[src/rtl/score_display_ctrl.sv]
// Binary score -> BCD (serial double dabble) -> time-shared 7-seg decoder -> HEX registers.
// Optional build macro LEADING_ZERO_BLANK_EN blanks zero digits above the highest nonzero digit.
module score_dd_nibble (
  input  logic [3:0] d,
  output logic [3:0] q
);
  assign q = (d >= 4'd5) ? d + 4'd3 : d;
endmodule

module score_display_ctrl #(
  parameter int SCORE_W = 14,
  parameter int DIGITS  = 4
) (
  input  logic                  clk,
  input  logic                  rst_n,
  input  logic                  load,
  input  logic [SCORE_W-1:0]    score_in,
  output logic                  busy,
  output logic                  done,
  output logic [3:0]            dec_digit,
  input  logic [6:0]            dec_seg,
  output logic [7*DIGITS-1:0]   hex_out
);
  localparam int IDX_W = (DIGITS > 1) ? $clog2(DIGITS) : 1;
  localparam int CNT_W = $clog2(SCORE_W + 1);

  function automatic longint unsigned pow10(input int n);
    longint unsigned p = 1;
    for (int i = 0; i < n; i++) p = p * 10;
    return p;
  endfunction

  localparam longint unsigned LIMIT = pow10(DIGITS) - 1;

  typedef enum logic [1:0] {IDLE, CONV, SCAN, DONE} state_t;

  state_t                    state;
  logic [SCORE_W-1:0]        bin;
  logic [DIGITS-1:0][3:0]    bcd;
  logic [DIGITS-1:0][3:0]    bcd_adj;
  logic [DIGITS-1:0][6:0]    hex_r;
  logic [CNT_W-1:0]          cnt;
  logic [IDX_W-1:0]          idx;
  logic [SCORE_W-1:0]        sat;

  assign hex_out = hex_r;

  always_comb begin
    sat = score_in;
    if ({{(64-SCORE_W){1'b0}}, score_in} > LIMIT) sat = LIMIT[SCORE_W-1:0];
  end

  // add-3 correction per nibble; carries never cross nibble boundaries
  for (genvar i = 0; i < DIGITS; i++) begin : g_nib
    score_dd_nibble u_nib (.d(bcd[i]), .q(bcd_adj[i]));
  end

`ifdef LEADING_ZERO_BLANK_EN
  logic [DIGITS-1:0] lz;
  assign lz[0] = 1'b0;
  for (genvar i = 1; i < DIGITS; i++) begin : g_lz
    assign lz[i] = (bcd[DIGITS-1:i] == '0);
  end
`endif

  always_comb begin
    dec_digit = 4'hF;
    if (state == SCAN) begin
      dec_digit = bcd[idx];
`ifdef LEADING_ZERO_BLANK_EN
      if (lz[idx]) dec_digit = 4'hF;
`endif
    end
  end

  always_ff @(posedge clk or negedge rst_n) begin
    if (!rst_n) begin
      state <= IDLE;
      busy  <= 1'b0;
      done  <= 1'b0;
      bin   <= '0;
      bcd   <= '0;
      cnt   <= '0;
      idx   <= '0;
      hex_r <= '1;
    end else begin
      case (state)
        IDLE: begin
          done <= 1'b0;
          if (load) begin
            bin   <= sat;
            bcd   <= '0;
            cnt   <= '0;
            busy  <= 1'b1;
            state <= CONV;
          end
        end
        CONV: begin
          {bcd, bin} <= {bcd_adj, bin} << 1;
          cnt        <= cnt + 1'b1;
          if (cnt == CNT_W'(SCORE_W - 1)) begin
            idx   <= '0;
            state <= SCAN;
          end
        end
        SCAN: begin
          hex_r[idx] <= dec_seg;
          idx        <= idx + 1'b1;
          if (idx == IDX_W'(DIGITS - 1)) begin
            busy  <= 1'b0;
            done  <= 1'b1;
            state <= DONE;
          end
        end
        DONE: begin
          done  <= 1'b0;
          state <= IDLE;
        end
        default: state <= IDLE;
      endcase
    end
  end
endmodule

[config.mk]
export PLATFORM = asap7
export DESIGN_NAME = score_display_ctrl
export DESIGN_NICKNAME = d
export VERILOG_FILES = /design/src/rtl/score_display_ctrl.sv
export SDC_FILE = /design/constraint.sdc
export NUM_CORES = 1
export LEC_CHECK = 0
export BUFFER_PORTS_ARGS = -buffer_cell BUFx2_ASAP7_75t_R
export CAP_MARGIN = 40
export CORE_MARGIN = 1
export CORE_UTILIZATION = 55
export CORNER = BC
export CTS_CLUSTER_SIZE = 10
export DETAILED_ROUTE_END_ITERATION = 10
export PLACE_DENSITY_LB_ADDON = 0.12
export SLEW_MARGIN = 25
export SYNTH_ARGS = -nofsm -noshare
export SYNTH_HDL_FRONTEND = slang
export SYNTH_SLANG_ARGS = --single-unit
[constraint.sdc]
# times in ps, capacitances in fF
create_clock -name clk -period 420 [get_ports clk]
set_input_delay 42 -clock clk [delete_from_list [all_inputs] [get_ports clk]]
set_output_delay 42 -clock clk [all_outputs]
set_load 1 [all_outputs]
Yosys cells after proc, flatten, opt, wreduce, memory -nomap -nowiden
Cells that the tools add are included.
{"block": "totals", "reg_bits": 68, "input_bits": 24, "out_inout_bits": 34, "word_cells": 75}
{"block": "classes", "addsub": 6, "order_cmp": 7, "n_eq_ne": 8, "muxes": 28, "n_reduce_logical": 12}
{"op": "$pmux 16 s2", "n": 1}
{"op": "$bwmux 28", "n": 1}
{"op": "$mux 14", "n": 2}
{"op": "$pmux 14 s2", "n": 1}
{"op": "$mux 4", "n": 6}
{"op": "$ge 4x3->1 const B", "n": 4}
{"op": "$mux 16", "n": 1}
{"op": "$demux 7 s2", "n": 1}
{"op": "$gt 14x14->1 const B", "n": 1}
{"op": "$add 4x2->4 const B", "n": 3}
{"op": "$bmux 4 s2", "n": 1}
{"op": "$mux 2", "n": 4}
{"op": "$pmux 2 s4", "n": 1}
{"op": "$pmux 4 s2", "n": 1}
{"op": "$reduce_bool 2->1", "n": 4}
{"op": "$mux 7", "n": 1}
{"op": "$eq 2x2->1 const B", "n": 3}
{"op": "$reduce_and 2->1", "n": 3}
{"op": "$reduce_and 3->1", "n": 2}
{"op": "$add 4x1->4 const B", "n": 1}
{"op": "$eq 4x4->1 const B", "n": 1}
{"op": "$ne 2x2->1 const B", "n": 2}
{"op": "$pmux 1 s2", "n": 2}
{"op": "$pmux 2 s2", "n": 1}
{"op": "other kinds (11)", "n": 13}

Logic depth before layout (Yosys ltp)
Gate-level depths: netlist of run 1.
{"block": "logic_depth", "depth_word": 5, "ltp_mapped": 7, "depth_no_buf": 4}

Cells and area by module
A second synthesis of run 1 with hierarchy kept.
{"block": "unflattened", "hier_cells": 366, "hier_area_um2": 52.955}
{"mod": "score_display_ctrl", "instances": 1, "cells_per_inst": 314, "area_per_inst_um2": 47.822, "seq_area_each_um2": 25.777}
{"mod": "score_dd_nibble", "instances": 4, "cells_per_inst": 13, "area_per_inst_um2": 1.283, "seq_area_each_um2": 0.000}

Worst setup path after synthesis of run 1
No wires, ideal clock.
{"block": "synth_timing", "path_kind": "register to register", "startpoint": "register idx[1]", "endpoint": "register hex_r (netlist bit hex_out[11])", "setup_time_ps": 14.6, "t_arrival_ps": 162.0, "t_required_ps": 405.4, "setup_slack_ps": 243.3, "stages_incl_launch_ff": 6, "n_path_buf": 1, "period_less_slack_ps": 176.7, "cell_sequence": "DFFASRHQNx1 > INVx1 > OR4x2 > BUFx4f > NAND2x1 > OA21x2"}
{"block": "synth_between", "elab_chain_cells": 5, "elab_cells_between_ends": 6, "cone_classes": "order compare: 2; mux: 3; reduce/logical: 1"}
{"item": "from (decl)", "line_no": "43", "text": "logic [IDX_W-1:0] idx;"}
{"item": "from (signal assigned)", "line_no": "108", "text": "idx <= idx + 1'b1;"}
{"item": "$lt 2x3->1 (implied by the code) / $ge 2x1->1 (equally long branches)", "line_no": "107", "text": "hex_r[idx] <= dec_seg;"}
{"item": "$logic_and 1x1->1 (implied by the code)", "line_no": "107"}
{"item": "$mux 7 (implied by the code)", "line_no": "107"}
{"item": "$demux 7 s2 (*)", "line_no": "107"}
{"item": "$bwmux 28 (*)", "line_no": "107"}
{"item": "to (signal, indexed assignment)", "line_no": "107"}
{"item": "to (decl)", "line_no": "41", "text": "logic [DIGITS-1:0][6:0] hex_r;"}
Mark *: on every way between the ends. The rest lies on a longest branch, timed or not.
A chain may end at the register's enable or synchronous reset.

Final worst setup path of run 1
{"block": "layout_timing", "startpoint": "register state[1]", "endpoint": "output port dec_digit[2]"}
{"block": "layout_between", "elab_chain_cells": 2}
{"item": "from (decl)", "line_no": "37", "text": "state_t state;"}
{"item": "from (signal assigned)", "line_no": "78", "text": "state <= IDLE;"}
{"item": "from (signal assigned)", "line_no": "95", "text": "state <= CONV;"}
{"item": "from (signal assigned)", "line_no": "103", "text": "state <= SCAN;"}
{"item": "$eq 2x2->1", "line_no": "68", "text": "if (state == SCAN) begin"}
{"item": "$mux 4", "line_no": "68"}
{"item": "to (decl)", "line_no": "20", "text": "output logic [3:0] dec_digit,"}
No other way between the ends.

==> impl_metrics.ini, run 1 <==
[clocking]
cts_htree_levels = 3
cts_tree = built
clock_latency_ps = 46
cts_buffer_depth = 2
postCtsHoldBufs = 0
root_buffer = BUFx2
path_clk_slew_ps = 27
ctsResizeCount = 0
cts.sinks = 68
post_cts.repair.setup_buffers = 0
cts-buffers-inserted = 9

[sta]
fmax_mhz = 3590
slew-limit-headroom_pct = 60.8
skew_ps = 3.87
finalSetupTns_ps = 0
setup_violations = 0
slew_violations = 0
min_period_ps = 278
hold_violations = 0
period_share_pct = 66.3
worst_slew_pin_slew_ps = 125
grt_setup_unrepaired = no
hold_ws_ps = 7.19

[global_routing]
grt_pass1_vias = 3460
gr-total-overflow = 0
grt_start_max_net_pins = 47
grt_pass1_wl_um = 1570
grt_use_total_pct = 8.73

[worst_hold_path]
hold_path.class = input port to register
hp-start = score_in[3]

[placement]
gp_congestion = 0.552
place.port_buffers = 57
hpwlAfterDp_um = 684

[drt]
drt_iter0_drc = 89
wl_m2_um = 349
wl_m3_um = 452
wl_m4_um = 108
dr.pass1.iters = 4
wl_per_cell_um = 1.73
drtAntennaViolNets = 0
routed_wl_um = 952
vias_per_cell = 6.62
drcViolationCount = 0
num_vias = 3649

[finish]
antenna_cells = 0
layout_common_cells = DFFASRHQNx1, TIEHIx1, BUFx2
area_growth_pct = 16.8
fillers = 528
layout-drive-gt1-share_pct = 29.3
nets = 501

[die]
die_x_um = 11.8
die_h_um = 11.8
fp.coreArea_um2 = 91.9
row_count = 35
start_util_pct = 57.0
dieArea_um2 = 138
top_level_ports = 58

[logic_synthesis]
yosys_register_bits = 68
ys_warn_count = 1
yosysTopAreaCell = DFFASRHQNx1
netlist_area_um2 = 52.4
synth_top_cell_area_share_pct = 49.2
avgSynthCellArea_um2 = 0.144
syn_inst = 363
synthTopCellsByArea = DFFASRHQNx1, NAND2x1, OA21x2, INVx1, AO21x1
ys_types = 31
synth_seq_area_share_pct = 49.2

[power]
p_leak_nw = 26.7
cellPowerDensity_mw_per_mm2 = 16100
ir_worst_vdd_mv = 4.67

[worst_setup_path]
critPathKind = register to output pin
cp.required_ps = 378
slowest_delay_ps = 73
cp.arrival_ps = 236
crit_path_end_kind = output pin
start_kind = register
reg2reg_from = idx[0]
crit_fanout = 13
slowest_stage = DFFASRHQNx1
crit_path_start = state[1]
crit_chain = BUFx3, INVx3, NAND2x1, OR3x1, BUFx2

[run]
drv_cap = 0

[run_status]
status = finished clean
## cell families after synthesis
| family | Yosys count | share of synthesized area, % |
|---|---|---|
| other | 1 | 0.0835 |
| AOI/OAI and AO/OA | 113 | 24.7 |
| buffers and inverters | 89 | 9.80 |
| DFF | 68 | 49.2 |
| xor gates and xnor gates | 3 | 0.919 |
| and+or+nand+nor | 89 | 15.3 |
## cell type report
class	count	area (µm²)	area share, %
inverter	63	2.86	4.67
timing repair buffer	62	4.94	8.08
multi-input combinational	205	21.4	35.0
clock inverter	6	0.496	0.810
tie	68	2.97	4.86
clock buffer	9	0.656	1.07
tap	70	2.04	3.34
sequential	68	25.8	42.1
## synth_stat cells (all sizes together)
cell       number
NOR2            7
NAND2          39
AOI22           2
OR3            11
AO221           4
BUF            26
OR5             1
AND2            9
AO21           30
AO22            4
OA21           28
OR4             5
OA211          16
AND4            5
XOR2            2
TIEHI           1
INV            63
AO32            4
DFFASRHQN      68
OAI22           5
AOI21           5
AND3           12
AOI221          7
OAI21           8
XNOR2           1
## metal layers
metal | part of all wire (%) | vias up | GRT usage, %
M7 | 0 | - | 0
M6 | 0 | 0 | 0
M5 | 4.2 | 0 | 3.12
M2 | 37 | 1997 | 20.0
M3 | 47 | 233 | 16.9
M4 | 11 | 42 | 3.10
M1 | - | 1377 | -
## through the flow
step	worst slack, ps	area [µm²]	power [mW]	cells	util, %
global placement	181	59.4	0.849	533	64.7
detailed placement	180	59.7	0.858	535	65.0
CTS	142	60.8	0.987	550	66.2
floorplan	243	55.3	0.810	430	-
finish	142	61.2	0.987	551	66.6
global route	132	61.2	1.02	551	66.6
## state kept, by name, summed over array words and instances (netlist names)
name     cells
bcd         16
cnt          4
state        2
done         1
busy         1
hex_out     28
bin         14
idx          2
## critical path, delay by kind of cell, from the launching register on
family | cells | cell delay, ps
buf+inv | 3 | 64
flops | 1 | 73
simple gates | 2 | 47
## power breakdown
group / switching [mW] / internal, mW
registers: 0.107 / 0.333
clock network: 0.0951 / 0.0377
logic: 0.186 / 0.228
## path summary, 6_finish.rpt
path	slack, ps	to	cells past startpoint
setup reg to reg	173	hex_out[15]	4
hold / removal	7	bin[3]	3
hold reg to reg	39	bin[11]	1
min in group asynchronous	15	hex_out[8]	1
setup / recovery	142	dec_digit[2]	5
max in group asynchronous	340	idx[1]	2
Power figures use the tool's default switching activity.
==> run 2: changes to the inputs <==
--- a/config.mk
+++ b/config.mk
@@ -8,7 +8,7 @@
 export BUFFER_PORTS_ARGS = -buffer_cell BUFx2_ASAP7_75t_R
 export CAP_MARGIN = 40
 export CORE_MARGIN = 1
-export CORE_UTILIZATION = 55
+export CORE_UTILIZATION = 52
 export CORNER = BC
 export CTS_CLUSTER_SIZE = 10
 export DETAILED_ROUTE_END_ITERATION = 10
==> constraint.sdc (replaced) <==
# times in ps, capacitances in fF
create_clock -name clk -period 253 [get_ports clk]
set_input_delay 25.3 -clock clk [delete_from_list [all_inputs] [get_ports clk]]
set_output_delay 25.3 -clock clk [all_outputs]
set_load 1 [all_outputs]
==> run 2 against run 1 <==
Wire length up 3.2%; cell count rose by 4.0%; worst setup slack worse by 120 ps; combinational power up 71%; critical path depth unchanged; via count is 4.5% higher; clock power increased by 65%; sequential power grew 63%; clock skew about the same.
==> impl_metrics.ini, run 2 (synthesized netlist as in run 1, its figures left out) <==
[worst_setup_path]
cp.required_ps = 228
slowest_stage = DFFASRHQNx1
slowest_delay_ps = 59
critPathKind = register to output pin
cp_num_buf_inv = 2
crit_path_end_kind = output pin
r2r_cells = 5
cp.arrival_ps = 210
cp.depth = 5
crit_fanout = 16
crit_chain = BUFx3, NAND2x1, OA211x2, OR3x1, BUFx2
path_delay_family = flip-flops
start_kind = register

[power]
combPwrFrac_pct = 43.1
p_leak_nw = 27.5
ir_worst_vdd_mv = 8.87
seqPwrFrac_pct = 43.6
cellPowerDensity_mw_per_mm2 = 26400
clkPwrFrac_pct = 13.3
p_switching_uw = 631
p_int_mw = 1.02
switching_share_pct = 38.3

[finish]
multi_input_area_um2 = 21.4
fin_util_pct = 64.3
layout_common_cells = BUFx2, DFFASRHQNx1, TIEHIx1
fillers = 535
largest_reg_flops = 28
nets = 522
area_growth_pct = 19.3
layout_commonest_cell = BUFx2
layout-drive-gt1-share_pct = 32.1
finalInstanceArea_um2 = 62.5
instances_no_fill = 573
register_area_um2 = 25.8
antenna_cells = 0

[placement]
dp_slack_ps = 43.1
placed_cell_area_um2 = 60.0
place_inst = 541
place.port_buffers = 57
gp_congestion = 0.526
hpwlAfterDp_um = 688

[drt]
wl_per_cell_um = 1.71
dr.pass1.iters = 4
drtAntennaViolNets = 0
vias_per_cell = 6.66
num_vias = 3815
drt_iter0_drc = 153
drcViolationCount = 0
routed_wl_um = 982

[sta]
period_share_pct = 93.0
slew_violations = 0
grt_setup_unrepaired = no
finalSetupTns_ps = 0
slew-limit-headroom_pct = 53.1
skew_ps = 3.87
worst_slack_ps = 17.7
min_period_ps = 235
fmax_mhz = 4250
setup_violations = 0
hold_violations = 0
worst_slew_pin_slew_ps = 150

[global_routing]
m4_usage_pct = 2.23
grt_busiest_layer = M2
grt_start_max_net_pins = 35
gr-total-overflow = 0
grtUsagem3_pct = 15.4
grt_pass1_vias = 3468
m2_usage_pct = 20.6
grt_use_total_pct = 8.41
grt_pass1_wl_um = 1620

[die]
dieArea_um2 = 145
top_level_ports = 58
fp.coreArea_um2 = 97.1
row_count = 36
die_x_um = 12.0
die_h_um = 12.0
start_util_pct = 53.9

[worst_hold_path]
hold_path.class = input port to register
whs_path_depth = 4

[clocking]
cts.sinks = 68
cts_tree = built
post_cts.repair.setup_buffers = 0
root_buffer = BUFx2
ctsResizeCount = 0
cts-buffers-inserted = 9
clock_latency_ps = 46
cts_htree_levels = 3
postCtsHoldBufs = 18
cts_buffer_depth = 2
path_clk_slew_ps = 25

[run]
drv_cap = 0

[run_status]
status = finished clean
[run 2: worst paths after layout]
kind	from	to	slack, ps
setup / recovery	idx[0]	dec_digit[0]	18
hold / removal	score_in[1]	bin[1]	3
setup reg to reg	state[0]	bin[8]	34
hold reg to reg	bin[13]	bcd[0]	37
max in group asynchronous	rst_n	bin[11]	170
min in group asynchronous	rst_n	done	7
[run 2: tightest hold or removal path, cell delays in order]
cell and delay [ps]:
BUFx2 10, BUFx2 12, INVx1 6, AOI221x1 10
[run 2: layout make-up]
class,instances,area share [%]
tap,72,3.36
clock buffer,12,1.56
sequential,68,41.3
multi-input combinational,205,34.3
tie,68,4.76
timing repair buffer,83,9.96
clock inverter,2,0.233
inverter,63,4.57
[run 2: stage by stage]
stage | hold slack, ps | total power, mW
floorplan | -0.492 | 1.35
global placement | 38.1 | 1.42
detailed placement | 37.9 | 1.43
CTS | 2.39 | 1.65
global route | 1.07 | 1.71
finish | 2.62 | 1.65
[run 2: metal layers]
layer	vias up	part of all wire [%]	wire, µm
M7	-	0	0
M6	0	0	0
M5	0	4.0	39
M4	49	9.6	94
M3	241	47	464
M2	2107	39	384
M1	1418	-	-
[run 2: power by group through the flow]
| stage | combinational [mW] | sequential [mW] | clock [mW] |
|---|---|---|---|
| 2_1_floorplan | 0.686 | 0.660 | 0 |
| 3_5_place_dp | 0.702 | 0.728 | 0 |
| 6_report | 0.709 | 0.719 | 0.219 |
| 3_3_place_gp | 0.693 | 0.726 | 0 |
| 5_1_grt | 0.746 | 0.730 | 0.232 |
| 4_1_cts | 0.710 | 0.717 | 0.220 |
==> run 3: changes to the inputs <==
--- a/config.mk
+++ b/config.mk
@@ -12,7 +12,7 @@
 export CORNER = BC
 export CTS_CLUSTER_SIZE = 10
 export DETAILED_ROUTE_END_ITERATION = 10
-export PLACE_DENSITY_LB_ADDON = 0.12
+export PLACE_DENSITY_LB_ADDON = 0.1
 export SLEW_MARGIN = 25
 export SYNTH_ARGS = -nofsm -noshare
 export SYNTH_HDL_FRONTEND = slang
==> run 3 against run 2 <==
Register-to-register slack better by 6 ps; worst hold slack lost 0.66 ps; cell area increased by 1.4%; largest cell class unchanged; core utilization rose by 0.92 points; die area stayed put; sequential share of layout area decreased by 0.58 points; critical path depth stayed put.
==> impl_metrics.ini, run 3 (synthesized netlist as in run 1, its figures left out) <==
[run_status]
status = finished clean

[finish]
layout_common_cells = BUFx2, DFFASRHQNx1, TIEHIx1
layout_commonest_cell = BUFx2
area_growth_pct = 21.0
layout-drive-gt1-share_pct = 33.3
fin_util_pct = 65.3
nets = 529
instances_no_fill = 582
largest_reg_flops = 28
fillers = 544
antenna_cells = 0

[die]
fp.coreArea_um2 = 97.1
start_util_pct = 53.9
top_level_ports = 58
die_h_um = 12.0
dieArea_um2 = 145
die_x_um = 12.0
row_count = 36

[sta]
period_share_pct = 93.6
grt_setup_unrepaired = no
fmax_mhz = 4220
worst_slew_pin_slew_ps = 91.6
hold_violations = 0
min_period_ps = 237
setup_violations = 0
worst_slack_ps = 16.1
skew_ps = 3.88
hold_ws_ps = 1.95
slew_violations = 0
finalSetupTns_ps = 0
slew-limit-headroom_pct = 71.4

[placement]
place_inst = 543
hpwlAfterDp_um = 702
place.port_buffers = 57
gp_congestion = 0.533
dp_slack_ps = 44.8

[worst_hold_path]
whs_path_depth = 4
hold_path.class = input port to register
hp-start = score_in[3]

[run]
drv_cap = 0

[global_routing]
grt_start_max_net_pins = 29
gr-total-overflow = 0
grt_pass1_wl_um = 1630
grt_pass1_vias = 3549
grt_use_total_pct = 8.51

[clocking]
path_clk_slew_ps = 26
clock_latency_ps = 47
cts_tree = built
root_buffer = BUFx2
cts.sinks = 68
cts_buffer_depth = 2
cts-buffers-inserted = 9
post_cts.repair.setup_buffers = 0
cts_htree_levels = 3

[drt]
wl_per_cell_um = 1.69
routed_wl_um = 982
drt_iter0_drc = 91
num_vias = 3819
wl_m4_um = 97
wl_m3_um = 463
vias_per_cell = 6.56
drtAntennaViolNets = 0
drcViolationCount = 0
wl_m2_um = 373
dr.pass1.iters = 3

[worst_setup_path]
reg2reg_from = state[0]
cp.required_ps = 228
start_kind = register
crit_path_end_kind = output pin
cp.arrival_ps = 212
crit_path_start = idx[0]
r2r_cells = 4
critPathKind = register to output pin
crit_fanout = 16

[power]
p_leak_nw = 28.2
ir_worst_vdd_mv = 9.09
cellPowerDensity_mw_per_mm2 = 26700
## run 3: cell types whose count changed in the layout (fill, tap and decap cells not counted)
cell	before	now
INVx4	0	1
INVx5	0	1
BUFx12	0	1
INVx3	3	4
BUFx2	86	89
BUFx3	7	9
## run 3: layout make-up
cell class / instances / area, µm² / share of cell area [%]
sequential: 68 / 25.8 / 40.7
multi-input combinational: 205 / 21.4 / 33.8
timing repair buffer: 90 / 6.77 / 10.7
tie: 68 / 2.97 / 4.69
inverter: 63 / 2.86 / 4.51
tap: 72 / 2.10 / 3.31
clock buffer: 11 / 1.06 / 1.68
clock inverter: 5 / 0.408 / 0.644
## run 3: timing repair
| item | CTS | global route |
|---|---|---|
| gates resized for setup | 0 | 0 |
| endpoints found under the hold margin | 50 | 2 |
| hold buffers | 21 | 2 |
## run 3: report_power, final
part | leakage, nW | internal, mW | switching, mW | total, mW
Combinational | 19.3 | 0.385 | 0.327 | 0.712
Clock | 1.07 | 0.104 | 0.156 | 0.260
Sequential | 7.85 | 0.553 | 0.166 | 0.719
## run 3: critical path, stage by stage (launching register included)
cell         delay [ps]
DFFASRHQNx1          60
BUFx3                31
NAND2x1               8
OA211x2              28
OR3x1                21
BUFx2                15
## run 3: through the flow
step | area (µm²) | power (mW)
3_3_place_gp | 60.2 | 1.42
6_report | 63.4 | 1.69
3_5_place_dp | 60.2 | 1.43
2_1_floorplan | 55.3 | 1.35
4_1_cts | 63.2 | 1.69
5_1_grt | 63.4 | 1.75
## run 3: final timing paths
path                                      to  slack, ps
worst max-delay path            dec_digit[0]         16
worst min-delay path                  bin[3]          2
max in group asynchronous        hex_out[14]        178
min in group asynchronous        hex_out[10]          4
worst min register to register       bin[12]         39
worst max register to register   hex_out[14]         40
## run 3: per-layer routing
layer	vias up	global-route usage, %	part of all wire [%]
M1	1434	-	-
M2	2098	20.4	38
M3	236	15.7	47
M4	51	2.25	9.9
M5	0	3.73	5.0
M6	0	0	0
M7	-	0	0
